`src/rtl/flag_branch_unit.sv`:
```
// Condition-code register (Z,V,N) fed by the ALU, plus a request/response branch resolver
// with a wrapping taken-branch counter.
module flag_branch_unit #(
    parameter bit          FWD   = 1'b1,
    parameter int unsigned CNT_W = 16
) (
    input  logic             clk,
    input  logic             rst_n,
    input  logic             alu_valid,
    input  logic [2:0]       alu_ops,
    input  logic [15:0]      alu_dst,
    input  logic             alu_ov,
    input  logic             alu_zr,
    input  logic             br_req,
    input  logic [2:0]       br_ccc,
    output logic             br_ready,
    output logic             br_done,
    output logic             br_taken,
    output logic [2:0]       flags,
    output logic [CNT_W-1:0] taken_cnt
);

    typedef enum logic [0:0] {StIdle, StResolve} state_e;

    state_e           r_state;
    state_e           w_state_nxt;
    logic [2:0]       r_flags;
    logic [2:0]       w_flags_nxt;
    logic [2:0]       w_flags_eval;
    logic             r_taken;
    logic             w_taken_nxt;
    logic             w_cond;
    logic [CNT_W-1:0] r_cnt;
    logic [CNT_W-1:0] w_cnt_nxt;
    logic             w_unused_dst;

    // Only the sign bit of the result matters; zero detection comes from alu_zr.
    assign w_unused_dst = ^alu_dst[14:0];

    // Flag bit order is {Z, V, N}.
    function automatic logic f_cond(input logic [2:0] f, input logic [2:0] ccc);
        logic z;
        logic v;
        logic n;
        logic res;
        z = f[2];
        v = f[1];
        n = f[0];
        case (ccc)
            3'b000:  res = ~z;
            3'b001:  res = z;
            3'b010:  res = ~z & ~n;
            3'b011:  res = n;
            3'b100:  res = z | ~n;
            3'b101:  res = n | z;
            3'b110:  res = v;
            default: res = 1'b1;
        endcase
        return res;
    endfunction

    always_comb begin
        w_flags_nxt = r_flags;
        if (alu_valid) begin
            case (alu_ops)
                3'b000, 3'b001: w_flags_nxt = {alu_zr, alu_ov, alu_dst[15]};
                3'b110:         w_flags_nxt = r_flags;
                default:        w_flags_nxt[2] = alu_zr;
            endcase
        end
    end

    // With forwarding, a branch sees the flags being written in the same cycle.
    assign w_flags_eval = FWD ? w_flags_nxt : r_flags;
    assign w_cond       = f_cond(w_flags_eval, br_ccc);

    always_comb begin
        w_state_nxt = r_state;
        w_taken_nxt = r_taken;
        w_cnt_nxt   = r_cnt;
        case (r_state)
            StIdle: begin
                if (br_req) begin
                    w_state_nxt = StResolve;
                    w_taken_nxt = w_cond;
                end
            end
            StResolve: begin
                w_state_nxt = StIdle;
                if (r_taken) begin
                    w_cnt_nxt = r_cnt + CNT_W'(1);
                end
            end
            default: w_state_nxt = StIdle;
        endcase
    end

    always_ff @(posedge clk or negedge rst_n) begin
        if (!rst_n) begin
            r_state <= StIdle;
            r_flags <= 3'b000;
            r_taken <= 1'b0;
            r_cnt   <= '0;
        end else begin
            r_state <= w_state_nxt;
            r_flags <= w_flags_nxt;
            r_taken <= w_taken_nxt;
            r_cnt   <= w_cnt_nxt;
        end
    end

    assign br_ready  = (r_state == StIdle);
    assign br_done   = (r_state == StResolve);
    assign br_taken  = br_done & r_taken;
    assign flags     = r_flags;
    assign taken_cnt = r_cnt;

endmodule

```
`config.mk`:
```
export PLATFORM = ihp-sg13g2
export DESIGN_NAME = flag_branch_unit
export DESIGN_NICKNAME = d
export VERILOG_FILES = /design/src/rtl/flag_branch_unit.sv
export SDC_FILE = /design/constraint.sdc
export NUM_CORES = 1
export LEC_CHECK = 0
export BUFFER_PORTS_ARGS = -buffer_cell sg13g2_buf_2
export CORE_UTILIZATION = 48
export CTS_CLUSTER_SIZE = 4
export DETAILED_ROUTE_END_ITERATION = 7
export PLACE_DENSITY = 0.78
export RECOVER_POWER = 100
export SETUP_SLACK_MARGIN = 0.1
export SLEW_MARGIN = 20
export SYNTH_ARGS = -nofsm -noshare
export SYNTH_HDL_FRONTEND = slang
export SYNTH_SLANG_ARGS = --single-unit
```
`constraint.sdc`:
```
create_clock -name clk -period 1.6 [get_ports clk]
set_clock_uncertainty 0.15 [all_clocks]
set_input_delay 0.16 -clock clk [delete_from_list [all_inputs] [get_ports clk]]
set_output_delay 0.16 -clock clk [all_outputs]
set_load 0.01 [all_outputs]
```
**After elaboration in Yosys (flattened, before gate mapping)**

Index checks and enable logic that the tools add are counted.

- $add $sub $neg: 1
- Equality and inequality tests: 8
- Multiplexer cells: 6
- Bitwise gates (word level): 7
- Reductions and logical operators: 5

Operator list:

| kind | count |
|---|---|
| adder 16 x 1 -> 16 bit (second input constant) | 1 |
| == test 3 bit (second input constant) | 4 |
| one-hot mux 1 bit (7 select lines) | 1 |
| == test 3 x 1 -> 1 bit (second input constant) | 2 |
| == test 3 x 2 -> 1 bit (second input constant) | 2 |
| logical NOT 3 bit | 2 |
| AND reduction 2 bit | 2 |
| 2-to-1 mux 3 bit | 1 |
| NOT 1 bit | 3 |
| bitwise AND 1 bit | 2 |
| 2-to-1 mux 1 bit | 2 |
| 2-to-1 mux 2 bit | 1 |
| OR 1 bit | 2 |
| one-hot mux 1 bit (2 select lines) | 1 |
| OR reduction 2 bit | 1 |

- Register bits: 21
- Input bits: 28
- Output and inout bits: 22
- Logic and storage cells: 31

**Longest topological paths before layout**

Gate-level depths: netlist (run 1).

- Depth in word-level cells: 7
- Mapped depth: 5
- Depth with buffers taken out: 5

**Least setup slack after synthesis (run 1)**

Ideal clock, no wire load.

- Path kind: flip-flop to flip-flop
- Start: register r_cnt[0], in the netlist taken_cnt[0]
- End: register r_cnt[12], in the netlist taken_cnt[12]
- Data arrival time: 1.160 ns
- Data required time: 1.326 ns
- Path slack: 0.166 ns
- Stages on the path, launching flop included: 6
- Buffers on the path: 0
- Clock period less this slack: 1.434 ns
- Cells stage by stage: dfrbpq_1 -> nand4_1 -> nor4_2 -> and4_1 -> and3_1 -> xor2_1

- Longest elaborated chain between the ends: 1

Ends and longest elaborated chain:

| item | RTL line | source |
|---|---|---|
| from (decl) | 33 | `logic [CNT_W-1:0] r_cnt;` |
| from (signal assigned) | 108 | `r_cnt <= w_cnt_nxt;` |
| adder 16 x 1 -> 16 bit | 91 | `w_cnt_nxt = r_cnt + CNT_W'(1);` |

Every way passes these cells.
A chain may end at the register's enable or synchronous reset.

**Worst setup path after layout (run 1)**

Ends and elaborated chain as after synthesis.

==> results.yml, run 1 <==
floorplan:
  dieHeight_um: 97.1
  die_area_um2: 9430
  rows: 16
  ios: 50
  coreArea_um2: 3720
  n_tap_cell: 0
  start_util: 0.499
  die_w_um: 97.1
power:
  internal-power_uw: 952
  p_sw_uw: 238
  power.static_leakage_uw: 0.103
  clkPwrFrac: 0.147
  cellPowerDensity_nw_per_um2: 535
  swShare: 0.200
  share_comb_of_total_power: 0.133
  worst_ir_drop_vdd_mv: 2.89
  seqPwrFrac: 0.720
cells_and_area:
  drive_gt1_frac: 0.109
  n_fill_cell: 203
  diodes: 0
  stdcell_area_um2: 2220
  final_common_cell: "buf_1"
  fin_nets: 174
  syn2layout_area_growth_pct: 20.1
  mostFrequentLayoutCells: "buf_1 (28), dfrbpq_1 (21), buf_2 (15)"
sta:
  slew_viol_final: 0
  relSlewSlack: 0.883
  clock.fmax_mhz: 731
  period_share: 0.855
  final_hold_viol_count: 0
  drv_fanout: 0
  rsz0062_at_grt: "no"
  fin_crit_ns: 1.37
  worst_slew_pin_slew_ns: 0.292
  tns_ns: 0
  setup_viol: 0
place:
  dpl.hpwl_mm: 2.61
  place_congestion: 0.550
  io_buffer_count: 34
  place_area_um2: 2180
route:
  routed_wl_mm: 3.19
  firstDrtPassIters: 5
  wl_per_cell_um: 21.7
  drc: 0
  drt-initial-drc-count: 33
  via_per_inst: 5.58
  vias: 820
  metal3WireLength_mm: 1.41
  dr_wl_metal4_um: 26
  drtAntennaViolNets: 0
  wl_metal2_mm: 1.73
synthesis:
  syn_nets: 128
  ys_warn_count: 1
  synth.largest_area_cell: "dfrbpq_1"
  syn-cell-area_um2: 1850
  synth_seq_area_share: 0.555
  synth_top_cells_by_area: "dfrbpq_1 (56%), xnor2_1 (9.4%), nand2_1 (3.9%)"
  postSynthAreaPerCell_um2: 18.5
  synth_cells: 100
  synth_cell_types: 24
  ys_ff_latch: 21
  synth_top_area_frac: 0.555
setup_path:
  worst_path_max_delay_cell: "dfrbpq_1"
  worstPathArrival_ns: 1.28
  path_cells: "nand4_1 > buf_1 > nor4_2 > and4_1 > and3_1 > xor2_1"
  slowest_delay_ns: 0.26
  reg2reg_slack_ns: 0.23
  crit_path_start_kind: "register"
  critPathBufInv: 1
  critPathMaxFanout: 6
  crit_family: "simple AND/OR/NAND/NOR gates"
  crit_path_end_kind: "register"
  critPathKind: "reg2reg"
  required_ns: 1.52
cts:
  cts_tree: "built"
  clk_pin_slew_ns: 0.06
  cts_sinks: 21
  clockRootBuffer: "buf_2"
  clockBufferDepth: 2
  cts_buffers: 5
  htree_levels: 2
  insertion_delay_ns: 0.19
global_routing:
  grt_max_degree: 9
  gr-total-overflow: 0
  antenna_found_initial: 0
  track_usage: 0.0531
  grt_pass1_vias: 847
  grt_pass1_wl_mm: 5.31
worst_hold_path:
  hold_path.class: "in2reg"
run_status:
  status: "finished, final reports clean"
run:
  drv_cap: 0
==> sequential cells by signal, summed over array words and instances, names as in the netlist <==
register and cells:
r_taken 1, br_done 1, flags 3, taken_cnt 16
==> through the flow <==
| stage | setup WS, ns | hold WS (ns) | utilization | cells | power [uW] |
|---|---|---|---|---|---|
| floorplan | 0.166 | 0.107 | - | 100 | 944 |
| global placement | 0.250 | 0.119 | 0.587 | 137 | 1030 |
| detailed placement | 0.179 | 0.136 | 0.587 | 137 | 1040 |
| CTS | 0.162 | 0.0182 | 0.608 | 146 | 1210 |
| global route | 0.120 | 0.0229 | 0.599 | 147 | 1240 |
| finish | 0.232 | 0.0360 | 0.599 | 147 | 1190 |
==> area by class of cell <==
class	count	area (um^2)	area share
clock buffer	5	45.4	0.0204
multi-input combinational	71	780	0.351
sequential	21	1030	0.462
clock inverter	3	16.3	0.00734
timing repair buffer	39	310	0.139
inverter	8	43.5	0.0196
==> path summary, 6_finish.rpt <==
| kind | startpoint | to | cells past startpoint |
|---|---|---|---|
| worst max-delay path | taken_cnt[0] | taken_cnt[12] | 6 |
| worst min-delay path | alu_dst[15] | flags[0] | 3 |
| worst max register to register | taken_cnt[0] | taken_cnt[12] | 6 |
| worst min register to register | taken_cnt[14] | taken_cnt[14] | 1 |
| max in group asynchronous | rst_n | flags[0] | 2 |
| min in group asynchronous | rst_n | taken_cnt[13] | 1 |
==> cells in the mapped netlist (all sizes together) <==
master	n
dfrbpq	21
nor2	4
mux2	1
and4	2
a22oi	1
and3	1
nor4	2
and2	2
o21ai	1
xnor2	12
a21oi	3
nand2	10
xor2	4
nand4	4
nand3b	2
inv	8
nor3	1
a221oi	2
nor2b	7
or4	1
nand3	6
or3	1
nand2b	4
==> worst min-delay path, delay by kind of cell <==
kind,cells,cell delay (ns)
buffers and inverters,1,0.07
and+or+nand+nor,2,0.11
==> power by group through the flow <==
stage	Clock, uW	Sequential [uW]	Combinational (uW)
after global routing	202	864	179
after CTS	182	857	175
after detailed placement	0	870	173
after global placement	0	866	167
final	175	857	158
after floorplan	0	875	69.0
==> what timing repair did <==
item                                    in CTS  in global routing
endpoints found under the setup margin       0                  3
hold endpoints to repair                     1                  0
hold buffers                                 1                  0
resized for setup                            0                  0
setup buffers                                0                  1
==> layer usage <==
layer	global-route usage	vias up	part of all wire
Metal4	0	2	0.0082
Metal2	0.139	361	0.54
Metal1	-	449	-
Metal3	0.0812	8	0.44
Metal5	0	-	0.0041
==> logic make-up (layout without fill, tap and decap cells) <==
kind of cell,Yosys count,in the layout,synth area share
multiplexers,1,1,0.00979
AO/OA/AOI/OAI,7,7,0.0411
buffers and inverters,8,55,0.0235
XOR/XNOR,16,16,0.125
AND/OR/NAND/NOR,47,47,0.245
flip-flops,21,21,0.555
Power figures use the tool's default switching activity.
==> run 2: changes to the inputs <==
--- a/config.mk
+++ b/config.mk
@@ -6,10 +6,12 @@
 export NUM_CORES = 1
 export LEC_CHECK = 0
 export BUFFER_PORTS_ARGS = -buffer_cell sg13g2_buf_2
-export CORE_UTILIZATION = 48
+export CORE_AREA = 18 18 81 84
+export CTS_BUF_LIST = sg13g2_buf_4 sg13g2_buf_8
 export CTS_CLUSTER_SIZE = 4
 export DETAILED_ROUTE_END_ITERATION = 7
-export PLACE_DENSITY = 0.78
+export DIE_AREA = 0 0 99 102
+export PLACE_DENSITY = 0.77
 export RECOVER_POWER = 100
 export SETUP_SLACK_MARGIN = 0.1
 export SLEW_MARGIN = 20
==> results.yml, run 2 (synthesis results as in run 1) <==
run_status:
  status: "finished, final reports clean"
power:
  seqPwrFrac: 0.687
  p_sw_uw: 245
  cellPowerDensity_nw_per_um2: 562
  power.total_uw: 1250
  power.static_leakage_uw: 0.117
  clkPwrFrac: 0.189
  share_comb_of_total_power: 0.125
  swShare: 0.196
  worst_ir_drop_vdd_mv: 4.20
  internal-power_uw: 1010
cells_and_area:
  drive_gt1_frac: 0.110
  final_common_cell: "buf_1"
  diodes: 0
  syn2layout_area_growth_pct: 20.3
  n_fill_cell: 248
  largest_register_ffs: 16
  fin_nets: 172
  mostFrequentLayoutCells: "buf_1 (27), dfrbpq_1 (21), xnor2_1 (12)"
setup_path:
  crit_start: "taken_cnt[0]"
  reg2reg_slack_ns: 0.19
  worstPathArrival_ns: 1.33
  cp.depth: 5
  path_cells: "nand4_1 > nor4_2 > and4_1 > and3_1 > xor2_1"
  crit_path_start_kind: "register"
  critPathKind: "reg2reg"
  reg2regPathDepth: 5
  crit_path_end_kind: "register"
  critPathMaxFanout: 6
  r2r_end: "taken_cnt[12]"
  worst_path_max_delay_cell: "dfrbpq_1"
  slowest_delay_ns: 0.25
  r2r_start: "taken_cnt[0]"
  required_ns: 1.52
  crit_end: "taken_cnt[12]"
  critPathBufInv: 0
  crit_family: "simple AND/OR/NAND/NOR gates"
global_routing:
  gr-total-overflow: 0
  track_usage: 0.0505
  antenna_found_initial: 0
  grt_max_degree: 9
  grt_pass1_wl_mm: 5.51
  grt_pass1_vias: 858
floorplan:
  die_w_um: 99
  coreArea_um2: 4010
  n_tap_cell: 0
  start_util: 0.462
  dieHeight_um: 102
  die_area_um2: 10100
  rows: 17
  ios: 50
place:
  io_buffer_count: 34
  place_congestion: 0.532
  preCtsSetupSlack_ns: 0.204
  dpl.hpwl_mm: 2.73
cts:
  clockRootBuffer: "buf_4"
  cts_resized: 0
  insertion_delay_ns: 0.19
  clockBufferDepth: 2
  htree_levels: 2
  holdBufCountCts: 0
  cts_buffers: 5
  cts_sinks: 21
  cts_setup_buffers: 0
  cts_tree: "built"
  clk_pin_slew_ns: 0.04
sta:
  tns_ns: 0
  worst_slew_pin_slew_ns: 0.281
  period_share: 0.883
  slew_viol_final: 0
  fin_ws_ns: 0.187
  setup_viol: 0
  clock.fmax_mhz: 708
  final_hold_viol_count: 0
  relSlewSlack: 0.888
  rsz0062_at_grt: "no"
  drv_fanout: 0
  fin_crit_ns: 1.41
route:
  routed_wl_mm: 3.40
  wl_per_cell_um: 23.4
  drc: 0
  via_per_inst: 5.79
  vias: 840
  firstDrtPassIters: 4
  drtAntennaViolNets: 0
  drt-initial-drc-count: 47
worst_hold_path:
  hold_path.class: "in2reg"
run:
  drv_cap: 0
[run 2: worst register-to-register path: cells and delay by family (launching register included)]
| family | cells | stage delay (ns) |
|---|---|---|
| xor gates and xnor gates | 1 | 0.10 |
| DFF | 1 | 0.25 |
| and+or+nand+nor | 4 | 0.80 |
[run 2: worst min path at each step]
stage	end	cells past startpoint	startpoint	slack, ns
after global routing	br_done	2	br_req	0.01
after detailed placement	taken_cnt[15]	1	taken_cnt[15]	0.12
after floorplan	br_done	0	rst_n	0.11
final	br_done	2	br_req	0.01
after CTS	br_done	2	br_req	0.009
after global placement	taken_cnt[15]	1	taken_cnt[15]	0.12
[run 2: metal layers]
| metal | part of all wire | wire, um | track usage | vias up |
|---|---|---|---|---|
| Metal5 | 0 | 0 | 0 | - |
| Metal4 | 0.022 | 76 | 0.00188 | 0 |
| Metal3 | 0.41 | 1390 | 0.0721 | 15 |
| Metal2 | 0.57 | 1930 | 0.134 | 379 |
| Metal1 | - | - | - | 446 |
[run 2: cell type report]
class                   count  area (um^2)  area share
clock buffers               5         72.6      0.0326
clock inverters             3         16.3     0.00733
inverters                   8         43.5      0.0195
multi-input cells          71          780       0.350
flip-flops and latches     21         1030       0.462
repair buffers             37          287       0.129
[run 2: metrics by stage]
step           instance area (um^2)  std cells  hold slack (ns)  utilization
4_1_cts                        2270        145          0.00863        0.567
2_1_floorplan                  1850        100            0.107            -
3_5_place_dp                   2180        137            0.124        0.544
3_3_place_gp                   2180        137            0.123        0.544
5_1_grt                        2230        145           0.0107        0.556
6_report                       2230        145           0.0149        0.556
[run 2: power groups by stage]
| stage | sequential, uW | combinational [uW] | clock, uW |
|---|---|---|---|
| after CTS | 861 | 174 | 241 |
| after floorplan | 875 | 69.0 | 0 |
| after global routing | 869 | 171 | 264 |
| final | 859 | 156 | 236 |
| after global placement | 866 | 169 | 0 |
| after detailed placement | 869 | 174 | 0 |
==> run 3: changes to the inputs <==
--- a/config.mk
+++ b/config.mk
@@ -12,7 +12,6 @@
 export DETAILED_ROUTE_END_ITERATION = 7
 export DIE_AREA = 0 0 99 102
 export PLACE_DENSITY = 0.77
-export RECOVER_POWER = 100
 export SETUP_SLACK_MARGIN = 0.1
 export SLEW_MARGIN = 20
 export SYNTH_ARGS = -nofsm -noshare
==> results.yml, run 3 (synthesis results as in run 1) <==
global_routing:
  antenna_found_initial: 0
  grt_pass1_vias: 858
  gr-total-overflow: 0
  grt_pass1_wl_mm: 5.51
  grt_max_degree: 9
  track_usage: 0.0505
setup_path:
  crit_path_start_kind: "register"
  crit_path_end_kind: "register"
  worstPathArrival_ns: 1.34
  reg2regPathDepth: 5
  critPathKind: "reg2reg"
  required_ns: 1.52
  critPathMaxFanout: 6
cts:
  clockBufferDepth: 2
  cts_buffers: 5
  cts_sinks: 21
  cts_tree: "built"
  holdBufCountCts: 0
  cts_resized: 0
  cts_setup_buffers: 0
  htree_levels: 2
  insertion_delay_ns: 0.19
  clockRootBuffer: "buf_4"
  clk_pin_slew_ns: 0.04
cells_and_area:
  final_common_cell: "buf_2"
  final_util: 0.567
  largest_register_ffs: 16
  drive_gt1_frac: 0.276
  mostFrequentLayoutCells: "buf_2 (34), dfrbpq_1 (21), xnor2_1 (12)"
  diodes: 0
  fin_nets: 172
  syn2layout_area_growth_pct: 22.6
sta:
  slew_viol_final: 0
  final_hold_viol_count: 0
  tns_ns: 0
  rsz0062_at_grt: "no"
  relSlewSlack: 0.886
  fin_crit_ns: 1.42
  setup_viol: 0
  clock.fmax_mhz: 704
  worst_slew_pin_slew_ns: 0.285
  drv_fanout: 0
  period_share: 0.888
worst_hold_path:
  min_path_cells: 2
  hold_path.class: "in2reg"
place:
  dpl.hpwl_mm: 2.73
  place_congestion: 0.532
  io_buffer_count: 34
power:
  cellPowerDensity_nw_per_um2: 558
  power.total_uw: 1270
  worst_ir_drop_vdd_mv: 4.19
  power.static_leakage_uw: 0.117
floorplan:
  n_tap_cell: 0
  die_w_um: 99
  die_area_um2: 10100
  coreArea_um2: 4010
  dieHeight_um: 102
  ios: 50
  start_util: 0.462
  rows: 17
route:
  drc: 0
  routed_wl_mm: 3.43
  drtAntennaViolNets: 0
  vias: 827
  firstDrtPassIters: 4
  via_per_inst: 5.70
  drt-initial-drc-count: 45
  wl_per_cell_um: 23.7
run_status:
  status: "finished, final reports clean"
run:
  drv_cap: 0
[run 3: per-layer routing]
metal,up-vias,track usage,routed length [um]
Metal1,445,-,-
Metal2,371,0.134,1990
Metal5,-,0,0
Metal3,11,0.0721,1380
Metal4,0,0.00188,56
[run 3: path summary, 6_finish.rpt]
path,to,slack (ns),startpoint
worst max-delay path,taken_cnt[12],0.18,taken_cnt[0]
worst min-delay path,br_done,0.01,br_req
worst max register to register,taken_cnt[12],0.18,taken_cnt[0]
worst min register to register,taken_cnt[15],0.14,taken_cnt[15]
max in group asynchronous,taken_cnt[9],0.94,rst_n
min in group asynchronous,taken_cnt[2],0.05,rst_n
[run 3: power breakdown]
group          total (uW)  switching (uW)  internal (uW)
Combinational         171            80.4           90.7
Clock                 235             114            121
Sequential            861            51.0            810
[run 3: layout make-up]
class	instances	area, um^2
fill	238	1740
sequential	21	1030
multi-input combinational	71	780
timing repair buffer	37	330
clock buffer	5	72.6
inverter	8	43.5
clock inverter	3	16.3
[run 3: critical path, stage by stage, from the launching register on]
cell and delay, ns:
dfrbpq_1 0.25, nand4_1 0.22, nor4_2 0.19, and4_1 0.24, and3_1 0.15, xor2_1 0.10
[run 3: per-stage QoR]
step	hold slack (ns)	setup slack, ns	cell area [um^2]	std cells
6_report	0.0131	0.179	2270	145
5_1_grt	0.0107	0.108	2270	145
4_1_cts	0.00863	0.189	2270	145
3_5_place_dp	0.124	0.204	2180	137
3_3_place_gp	0.123	0.252	2180	137
2_1_floorplan	0.107	0.166	1850	100
